`src/rtl/if_fetch.sv`:
```
// Instruction-fetch stage: owns the architectural PC, fetches words over a req/ack
// handshake and feeds the IF/ID register through a one-entry skid buffer.
module if_fetch #(
   parameter logic [31:0] RESET_PC = 32'h0000_3000
) (
   input  logic        clk,
   input  logic        rst,
   input  logic        redirect_valid,
   input  logic [31:0] redirect_pc,
   input  logic        id_stall,
   output logic        imem_req,
   output logic [31:0] imem_addr,
   input  logic        imem_ack,
   input  logic [31:0] imem_rdata,
   output logic        if_valid,
   output logic [31:0] if_pc,
   output logic [31:0] if_pc4,
   output logic [31:0] if_ir
);

   typedef enum logic [1:0] {IDLE, FETCH, WAIT_SLOT, DRAIN} state_t;

   state_t      state, state_nxt;
   logic [31:0] pc, pc_nxt;
   logic [31:0] fetch_addr, fetch_addr_nxt;
   logic [31:0] buf_ir, buf_ir_nxt;
   logic        if_valid_nxt;
   logic [31:0] if_pc_nxt, if_pc4_nxt, if_ir_nxt;

   logic [31:0] target;
   logic        slot_free;

   assign target    = {redirect_pc[31:2], 2'b00};
   assign slot_free = !if_valid || !id_stall;

   assign imem_req  = (state == FETCH) || (state == DRAIN);
   assign imem_addr = fetch_addr;

   always_comb begin
      // NOTE: every next-state variable gets a hold default first, so no path can infer a latch.
      state_nxt      = state;
      pc_nxt         = pc;
      fetch_addr_nxt = fetch_addr;
      buf_ir_nxt     = buf_ir;
      if_pc_nxt      = if_pc;
      if_pc4_nxt     = if_pc4;
      if_ir_nxt      = if_ir;
      // Decode drains the IF/ID entry; a load below overrides this.
      if_valid_nxt   = if_valid && id_stall;

      unique case (state)
         IDLE: begin
            state_nxt = FETCH;
            if (redirect_valid) begin
               pc_nxt         = target;
               fetch_addr_nxt = target;
               if_valid_nxt   = 1'b0;
            end
         end

         FETCH: begin
            if (redirect_valid) begin
               pc_nxt       = target;
               if_valid_nxt = 1'b0;
               if (imem_ack) fetch_addr_nxt = target;
               else          state_nxt      = DRAIN;
            end else if (imem_ack) begin
               pc_nxt = pc + 32'd4;
               if (slot_free) begin
                  if_valid_nxt   = 1'b1;
                  if_pc_nxt      = fetch_addr;
                  if_pc4_nxt     = fetch_addr + 32'd4;
                  if_ir_nxt      = imem_rdata;
                  fetch_addr_nxt = fetch_addr + 32'd4;
               end else begin
                  // fetch_addr keeps the buffered word's PC until it moves to IF/ID.
                  buf_ir_nxt = imem_rdata;
                  state_nxt  = WAIT_SLOT;
               end
            end
         end

         WAIT_SLOT: begin
            if (redirect_valid) begin
               pc_nxt         = target;
               fetch_addr_nxt = target;
               if_valid_nxt   = 1'b0;
               state_nxt      = FETCH;
            end else if (slot_free) begin
               if_valid_nxt   = 1'b1;
               if_pc_nxt      = fetch_addr;
               if_pc4_nxt     = fetch_addr + 32'd4;
               if_ir_nxt      = buf_ir;
               fetch_addr_nxt = pc;
               state_nxt      = FETCH;
            end
         end

         DRAIN: begin
            if (redirect_valid) begin
               pc_nxt       = target;
               if_valid_nxt = 1'b0;
            end
            // The outstanding request completes at its stale address; its data is dropped.
            if (imem_ack) begin
               fetch_addr_nxt = redirect_valid ? target : pc;
               state_nxt      = FETCH;
            end
         end

         default: state_nxt = IDLE;
      endcase
   end

   // NOTE: sequential state uses non-blocking assignments so all registers update together at the edge.
   always_ff @(posedge clk or posedge rst) begin
      if (rst) begin
         state      <= IDLE;
         pc         <= RESET_PC;
         fetch_addr <= RESET_PC;
         buf_ir     <= 32'd0;
         if_valid   <= 1'b0;
         if_pc      <= RESET_PC;
         if_pc4     <= RESET_PC + 32'd4;
         if_ir      <= 32'd0;
      end else begin
         state      <= state_nxt;
         pc         <= pc_nxt;
         fetch_addr <= fetch_addr_nxt;
         buf_ir     <= buf_ir_nxt;
         if_valid   <= if_valid_nxt;
         if_pc      <= if_pc_nxt;
         if_pc4     <= if_pc4_nxt;
         if_ir      <= if_ir_nxt;
      end
   end

endmodule

```
`config.mk`:
```
export PLATFORM = asap7
export DESIGN_NAME = if_fetch
export DESIGN_NICKNAME = d
export VERILOG_FILES = /design/src/rtl/if_fetch.sv
export SDC_FILE = /design/constraint.sdc
export NUM_CORES = 1
export LEC_CHECK = 0
export BUFFER_PORTS_ARGS = -buffer_cell BUFx4_ASAP7_75t_R
export CAP_MARGIN = 20
export CELL_PAD_IN_SITES_DETAIL_PLACEMENT = 0
export CELL_PAD_IN_SITES_GLOBAL_PLACEMENT = 1
export CORE_MARGIN = 1
export CORE_UTILIZATION = 50
export CORNER = BC
export CTS_CLUSTER_DIAMETER = 40
export DETAILED_ROUTE_END_ITERATION = 6
export PLACE_DENSITY = 0.92
export SYNTH_ARGS = -nofsm -noshare
export SYNTH_HDL_FRONTEND = slang
export SYNTH_SLANG_ARGS = --single-unit
```
`constraint.sdc`:
```
# times in ps, capacitances in fF
create_clock -name clk -period 1390 [get_ports clk]
set_input_delay 69.5 -clock clk [delete_from_list [all_inputs] [get_ports clk]]
set_output_delay 69.5 -clock clk [all_outputs]
set_load 2 [all_outputs]
```
After elaboration in Yosys (flattened, before gate mapping)
Index checks and enable logic that the tools add are counted.
- add/sub/neg operators: 2
- $mul: 0
- divide/modulo/power cells: 0
- order comparisons: 0
- eq/ne operators: 15
- shifts and indexed selects: 0
- multiplexer cells: 43
- bitwise logic cells: 2
- reductions and logical operators: 14
- operators by type and width (cell ; count):
    two-way mux 32 bit ; 24
    case mux 32 bit (2 select lines) ; 4
    case mux 32 bit (4 select lines) ; 1
    adder 32 x 3 -> 32 bit (second input constant) ; 2
    != test 3 bit (second input constant) ; 5
    two-way mux 2 bit ; 7
    != test 2 bit (second input constant) ; 7
    AND reduction 5 bit ; 2
    case mux 2 bit (4 select lines) ; 1
    AND reduction 4 bit ; 2
    AND reduction 6 bit ; 1
    two-way mux 1 bit ; 5
    == test 2 bit (second input constant) ; 2
    case mux 1 bit (3 select lines) ; 1
    OR reduction 3 bit ; 1
    == test 2 x 1 -> 1 bit (second input constant) ; 1
    logical NOT 1 bit ; 2
    logical NOT 2 bit ; 1
    logical OR 1 bit ; 2
    inverter 1 bit ; 2
    nonzero test 2 bit ; 1
    OR reduction 2 bit ; 1
    logical AND 1 bit ; 1
- register bits: 195
- latch bits: 0
- bits in writable memories: 0
- ROM bits: 0
- output and inout port bits: 130
- memories kept: 0

Longest topological paths before layout
Gate-level depths: netlist (run 1).
- depth after elaboration: 6
- gate-level depth with buffers: 8
- mapped depth without buffers: 5

Least setup slack after synthesis (run 1)
Ideal clock, no wire load.
- kind: reg2reg
- start point: reg fetch_addr[4] (netlist: imem_addr[4])
- end point: reg fetch_addr[21] (netlist: imem_addr[21])
- library setup time: 15.5 ps
- arrival: 235.6 ps
- data required time: 1374.5 ps
- slack: 1139.0 ps
- cell stages (with the launch flop): 8
- cell sequence: DFFASRHQNx1 OR5x1 BUFx3 OR4x2 BUFx6f OR4x1 OA222x2 OAI22x1
- word-level cells in the longest chain between the ends: 5
- RTL lines (element ; RTL line ; text):
    start: declaration ; 25 ; logic [31:0] fetch_addr, fetch_addr_nxt;
    start signal: assignment ; 129 ; fetch_addr <= fetch_addr_nxt;
    adder 32 x 3 -> 32 bit ; 74 ; fetch_addr_nxt = fetch_addr + 32'd4;
    two-way mux 32 bit ; 69 ; if (slot_free) begin
    two-way mux 32 bit ; 67 ; end else if (imem_ack) begin
    two-way mux 32 bit ; 62 ; if (redirect_valid) begin
    case mux 32 bit (4 select lines) ; 51 ; unique case (state)
No other way between the ends. The select of a mux whose other input is x is not followed.
A chain may end at the register's enable or synchronous reset.

Final worst setup path (run 1)
- start point: reg state[1]
- end point: reg if_pc4[4]
- word-level cells in the longest chain between the ends: 3
- elaborated cells on any way between the ends: 8
- classes of those cells: 5 x eq/ne; 1 x mux; 2 x reduce/logical
- RTL lines (element ; RTL line ; text):
    start: declaration ; 23 ; state_t state, state_nxt;
    start signal: assignment ; 127 ; state <= state_nxt;
    == test 2 x 1 -> 1 bit or == test 2 bit (tied branches) ; 51 ;
    != test 2 bit (no line) or nonzero test 2 bit (tied branches) ; - ;
    AND reduction 4 bit (no line) ; - ;
    end signal: assignment ; 124 ; if_pc4 <= RESET_PC + 32'd4;
    end signal: assignment ; 133 ; if_pc4 <= if_pc4_nxt;
    end: declaration ; 17 ; output logic [31:0] if_pc4,
Several ways; a longest one is shown, not always the timed one.

==> impl_metrics.env, run 1 <==
export IMPL_path_clk_slew_ps=17
export IMPL_clock_latency_ps=66
export IMPL_die_h_um=19.73
export IMPL_maxSlewViolCount=0
export IMPL_rows=65
export IMPL_htree_levels=4
export IMPL_rr_endpoint="if_pc4[4]"
export IMPL_synth_comb_area_leader="compound AO/OA/AOI/OAI gates"
export IMPL_die_w_um=19.73
export IMPL_crit_path_max_fanout=90
export IMPL_clockBufferDepth=2
export IMPL_synth_adder_area_share_pct=0
export IMPL_synth_distinct_cells=40
export IMPL_final_util_pct=60.87
export IMPL_postCtsSetupBuffers=0
export IMPL_ys_flop_type="DFFASRHQNx1"
export IMPL_syn2layout_area_growth_pct=20.07
export IMPL_setup_viol=0
export IMPL_drtAntennaViolNets=0
export IMPL_grt_pass1_wl_mm=5.397
export IMPL_synth_seq_cells=193
export IMPL_async_reset_ff_share_pct=100.0
export IMPL_crit_arrival_ps=500
export IMPL_fin_cells=1578
export IMPL_vias_per_cell=7.419
export IMPL_start_util_pct=50.69
export IMPL_synthCells=1108
export IMPL_m2Wirelength_mm=1.332
export IMPL_routed_wl_mm=3.538
export IMPL_cts_sinks=193
export IMPL_cts_resized=0
export IMPL_drive_gt1_share_pct=32.60
export IMPL_hold_viol_final=0
export IMPL_tightest_slew_ps=273.6
export IMPL_critical_path_startpoint="state[1]"
export IMPL_numCtsBuffers=17
export IMPL_wl_m4_um=419
export IMPL_wire_per_inst_um=2.242
export IMPL_peakVddDrop_mv=1.185
export IMPL_post_route_period_util_pct=31.81
export IMPL_cp_end_kind="register"
export IMPL_wl_m3_mm=1.655
export IMPL_power_density_nw_per_um2=3668
export IMPL_die_area_sq_um=389.1
export IMPL_cts_hold_buffers_added=0
export IMPL_outcome="complete, no violations"
export IMPL_cap_violations=0
export IMPL_grt_max_degree=128
export IMPL_reg2regPathDepth=7
export IMPL_fin_skew_ps=6.346
export IMPL_yosys_warnings=1
export IMPL_reg2reg_from="state[1]"
export IMPL_slew_headroom_pct=14.50
export IMPL_ys_seq_area_share_pct=46.57
export IMPL_grt_overflow=0
export IMPL_synth_compound_area_share_pct=23.19
export IMPL_crit_path_start_kind="register"
export IMPL_drc=0
export IMPL_syn_cell_area_sq_um=157.1
export IMPL_cts_tree="done"
export IMPL_final_nets=1505
export IMPL_hpwlAfterDp_mm=2.496
export IMPL_cts_root_buf="BUFx4"
export IMPL_coreArea_sq_um=309.9
export IMPL_placedCellCount=1546
export IMPL_syn_area_per_cell_sq_um=0.1418
export IMPL_critPathRequiredTime_ps=1448
export IMPL_first_pass_iters=4
export IMPL_power_leakage_uw=0.09544
export IMPL_gp_congestion=0.5710
export IMPL_drt_iter0_drc=505
export IMPL_reg2reg_slack_ps=948
export IMPL_portBuffers=196
export IMPL_period_needed_ps=442.1
export IMPL_worstSetupPathType="register to register"
export IMPL_n_antenna_cell=0
export IMPL_fin_tns_setup_ps=0
export IMPL_grtUsageTotal_pct=10.91
export IMPL_grt_pass1_vias=10196
export IMPL_io_pins=199
export IMPL_min_path_type="input port to register"
export IMPL_fmax_mhz=2262
export IMPL_grt_setup_unrepaired="no"
export IMPL_endpoint="if_pc4[4]"
export IMPL_synth_xor_area_share_pct=2.766
export IMPL_vias=11707
export IMPL_synth_simple_area_share_pct=18.69
[cells in the mapped netlist (2+ instances only)]
library cell / n / area [sq um]
AO22x1: 10 / 1.312
NOR2x1: 17 / 1.487
BUFx3: 2 / 0.1750
OR2x2: 14 / 1.225
OA222x2: 9 / 1.575
AND4x1: 2 / 0.2041
NOR3x1: 2 / 0.3208
AO21x1: 52 / 4.549
INVx1: 161 / 7.042
AND3x1: 18 / 1.575
AOI21x1: 52 / 6.065
AOI22x1: 3 / 0.4374
AO221x1: 6 / 0.8748
NAND2x1: 136 / 11.90
OAI21x1: 20 / 2.333
XNOR2x2: 17 / 2.726
OR3x1: 39 / 3.412
OR5x1: 16 / 1.866
BUFx6f: 4 / 0.5832
DFFASRHQNx1: 193 / 73.16
OA211x2: 48 / 5.599
AO222x2: 4 / 0.6998
AND2x2: 42 / 3.674
AO32x1: 5 / 0.5832
OA21x2: 85 / 8.675
XOR2x2: 9 / 1.443
AOI211x1: 3 / 0.5249
BUFx2: 80 / 5.832
NAND3x1: 3 / 0.4811
OR4x1: 27 / 2.756
OAI22x1: 20 / 2.916
[worst max-delay path: stages, from the launching register on]
cell and delay [ps]:
DFFASRHQNx1 78, INVx1 47, NAND2x2 96, AOI21x1 26
BUFx6f 30, BUFx16f 26, AND2x2 44, AO21x1 16
[state kept, by name, indices dropped and copies added (netlist names)]
signal / cells
buf_ir: 32
if_ir: 32
if_pc: 30
if_pc4: 32
if_valid: 1
imem_addr: 32
pc: 32
state: 2
[final cells by class]
class	count	area [sq um]
fill	1677	121.3
multi-input combinational	666	70.23
tap	130	3.791
tie	193	8.442
clock buffer	21	3.966
inverter	161	7.071
sequential	193	73.16
timing repair buffer	204	21.05
clock inverter	10	0.9185
[stage by stage]
stage          instance area (sq um)  total power, uW  hold slack, ps  worst slack (ps)
2_1_floorplan                  165.5            448.0           36.88             811.5
3_3_place_gp                   183.4            529.2           38.17             964.5
3_5_place_dp                   183.4            532.1           38.49             963.4
4_1_cts                        188.3            693.9           21.05             959.4
5_1_grt                        188.6            712.1           19.55             938.8
6_report                       188.6            691.8           22.71             947.9
[cells in the final DEF, fill, tap and decap left out, types with 5 or more instances in the layout]
master / count
XNOR2x2: 17
BUFx10: 16
AND2x2: 42
OA21x2: 85
DFFASRHQNx1: 193
TIEHIx1: 193
BUFx3: 5
OR5x1: 16
OR4x1: 27
AO32x1: 5
OR3x1: 38
AO22x1: 10
OA211x2: 48
OAI22x1: 20
AOI21x1: 52
NAND2x1: 135
OR2x2: 14
BUFx4: 197
AO221x1: 6
XOR2x2: 9
OAI21x1: 20
AND3x1: 18
NOR2x1: 17
OA222x2: 9
INVx5: 6
AO21x1: 51
INVx1: 160
[cells by family (layout without fill, tap and decap cells)]
| group | count (synthesis) | in the layout |
|---|---|---|
| AO/OA/AOI/OAI | 319 | 319 |
| flip-flops | 193 | 193 |
| other | 1 | 193 |
| buffers and inverters | 248 | 396 |
| XOR/XNOR | 27 | 27 |
| AND/OR/NAND/NOR | 320 | 320 |
[layer usage]
metal  vias up  track usage [%]  part of all wire, %
M1        4190                -                    -
M2        6501            27.02                   38
M3         870            20.64                   47
M4         146            3.144                   12
M5           0            2.989                  3.7
M6           0                0                    0
M7           -                0                    0
[where the power goes]
group          switching (uW)  internal [uW]
logic                     107            131
clock network            80.6           83.3
registers                39.8            250
total                     227            465
[how the worst min path moves through the flow]
stage	slack, ps	end	startpoint	depth (start not counted)
2_1_floorplan	37	if_pc4[14]	if_pc4[14]	1
3_3_place_gp	38	if_pc4[22]	if_pc4[22]	1
3_5_place_dp	38	if_pc4[25]	if_pc4[25]	1
4_1_cts	21	pc[7]	redirect_pc[7]	2
5_1_grt	20	pc[7]	redirect_pc[7]	2
6_report	23	pc[14]	redirect_pc[14]	2
No activity file was read; power rests on OpenSTA's default activity.
==> run 2, diff against run 1 <==
- CORE_UTILIZATION: 50 -> 46
- PLACE_DENSITY: 0.92 -> 0.86
- clock period: 1390 -> 435 ps (I/O delays scaled with it)
==> run 2 against run 1 <==
The run now ends with negative hold slack unresolved. Sequential cell count unchanged. Cell count increased by 11%. Sequential power grew to 3.2 times the previous value. Critical path type unchanged.
==> impl_metrics.env, run 2 (synthesized netlist as in run 1, its figures left out) <==
export IMPL_clock_latency_ps=65
export IMPL_cp_end_kind="register"
export IMPL_hold_viol_final=1
export IMPL_multi_input_area_sq_um=70.23
export IMPL_cap_violations=0
export IMPL_grtUsageTotal_pct=10.67
export IMPL_grt_overflow=0
export IMPL_clockBufferDepth=2
export IMPL_grt_pass1_vias=11069
export IMPL_post_route_period_util_pct=75.50
export IMPL_power_density_nw_per_um2=11420
export IMPL_slew_headroom_pct=19.82
export IMPL_portBuffers=196
export IMPL_tightest_slew_ps=256.6
export IMPL_fin_tns_setup_ps=0
export IMPL_drive_gt1_share_pct=39.64
export IMPL_fmax_mhz=3045
export IMPL_syn2layout_area_growth_pct=28.41
export IMPL_grt_setup_unrepaired="no"
export IMPL_crit_arrival_ps=376
export IMPL_hpwlAfterDp_mm=2.612
export IMPL_die_h_um=20.48
export IMPL_htree_levels=4
export IMPL_layout_commonest_cell="BUFx4"
export IMPL_fill_cells=1863
export IMPL_cts_sinks=193
export IMPL_layout_common_cells="BUFx4, DFFASRHQNx1, TIEHIx1, INVx1, BUFx2"
export IMPL_postCtsSetupBuffers=0
export IMPL_final_nets=1673
export IMPL_die_w_um=20.48
export IMPL_coreArea_sq_um=338.1
export IMPL_peakVddDrop_mv=3.890
export IMPL_cp_slowest_cell="DFFASRHQNx1"
export IMPL_p_comb_share_pct=35.3
export IMPL_regArea_sq_um=73.16
export IMPL_cts_root_buf="BUFx4"
export IMPL_routed_wl_mm=3.719
export IMPL_clock_power_share_pct=24.7
export IMPL_numCtsBuffers=17
export IMPL_swShare_pct=32.17
export IMPL_vias_per_cell=7.023
export IMPL_grt_max_degree=105
export IMPL_drt_iter0_drc=306
export IMPL_min_path_type="input port to async pin"
export IMPL_power_leakage_uw=0.1043
export IMPL_crit_path_max_fanout=62
export IMPL_holdWs_ps=-3.142
export IMPL_violations="negative hold slack"
export IMPL_die_area_sq_um=419.4
export IMPL_path_cells="INVx1, NAND2x2, BUFx3, NAND2x1, OA211x2, AOI21x1"
export IMPL_worstSetupPathType="register to register"
export IMPL_drtAntennaViolNets=0
export IMPL_n_antenna_cell=0
export IMPL_drc=0
export IMPL_gp_congestion=0.5672
export IMPL_first_pass_iters=4
export IMPL_start_util_pct=46.47
export IMPL_crit_path_start_kind="register"
export IMPL_outcome="finished with violations"
export IMPL_fin_skew_ps=4.820
export IMPL_grt_pass1_wl_mm=5.673
export IMPL_p_seq_share_pct=40.1
export IMPL_rows=68
export IMPL_io_pins=199
export IMPL_p_int_uw=1562
export IMPL_vias=12312
export IMPL_critPathRequiredTime_ps=482
export IMPL_path_clk_slew_ps=16
export IMPL_slowest_delay_ps=77
export IMPL_cts_tree="done"
export IMPL_wire_per_inst_um=2.122
export IMPL_maxSlewViolCount=0
export IMPL_power_switching_uw=740.8
export IMPL_setup_viol=0
export IMPL_period_needed_ps=328.4
[run 2: changes by cell type in the layout (fill, tap and decap cells not counted), sizes merged]
cell,previous run,this run
BUF,225,396
INV,171,169
[run 2: critical path, delay by kind of cell (launching register included)]
kind	cells	cell delay (ps)
compound gates	2	45
buf+inv	2	90
flops	1	77
simple gates	2	42
[run 2: power by group through the flow]
stage	Clock (uW)	Combinational (uW)	Sequential, uW
after global routing	590	849	930
after detailed placement	0	768	935
after floorplan	0	521	904
after global placement	0	763	933
after CTS	572	814	921
final	568	813	922
[run 2: repair_timing]
item / in CTS / in global routing
hold buffers: 147 / 9
resized for setup: 0 / 0
endpoints found under the hold margin: 119 / 26
[run 2: worst paths after layout]
check / from / to / slack (ps) / cells after the start
worst max-delay path: state[1] / if_ir[14] / 107 / 6
worst min-delay path: rst / if_pc4[27] / -3 / 3
worst max register to register: state[1] / if_ir[14] / 107 / 6
worst min register to register: if_pc4[25] / if_pc4[25] / 39 / 1
max in group asynchronous: rst / buf_ir[16] / 290 / 4
min in group clk: redirect_pc[6] / pc[6] / 2 / 5
[run 2: through the flow]
stage / cells / util, % / total power (uW) / setup slack, ps / cell area, sq um
floorplan: 1300 / - / 1425 / 155.5 / 165.5
global placement: 1565 / 54.70 / 1695 / 121.3 / 184.9
detailed placement: 1565 / 54.70 / 1704 / 120.1 / 184.9
CTS: 1744 / 59.47 / 2307 / 114.8 / 201.1
global route: 1753 / 59.67 / 2369 / 101.2 / 201.7
finish: 1753 / 59.67 / 2303 / 106.6 / 201.7
[run 2: final cells by class]
cell class	instances	area share [%]
Multi-Input combinational cell	666	34.81
Clock buffer	24	2.313
Tap cell	136	1.966
Inverter	161	3.513
Timing Repair Buffer	372	16.57
Sequential cell	193	36.27
Clock inverter	8	0.3758
Tie cell	193	4.185
[run 2: metal layers]
| layer | track usage [%] | routed length, um | vias up |
|---|---|---|---|
| M2 | 26.29 | 1431 | 6808 |
| M7 | 0 | 0 | - |
| M3 | 20.69 | 1775 | 835 |
| M5 | 2.658 | 132 | 0 |
| M1 | - | - | 4526 |
| M4 | 2.889 | 378 | 143 |
| M6 | 0 | 0 | 0 |
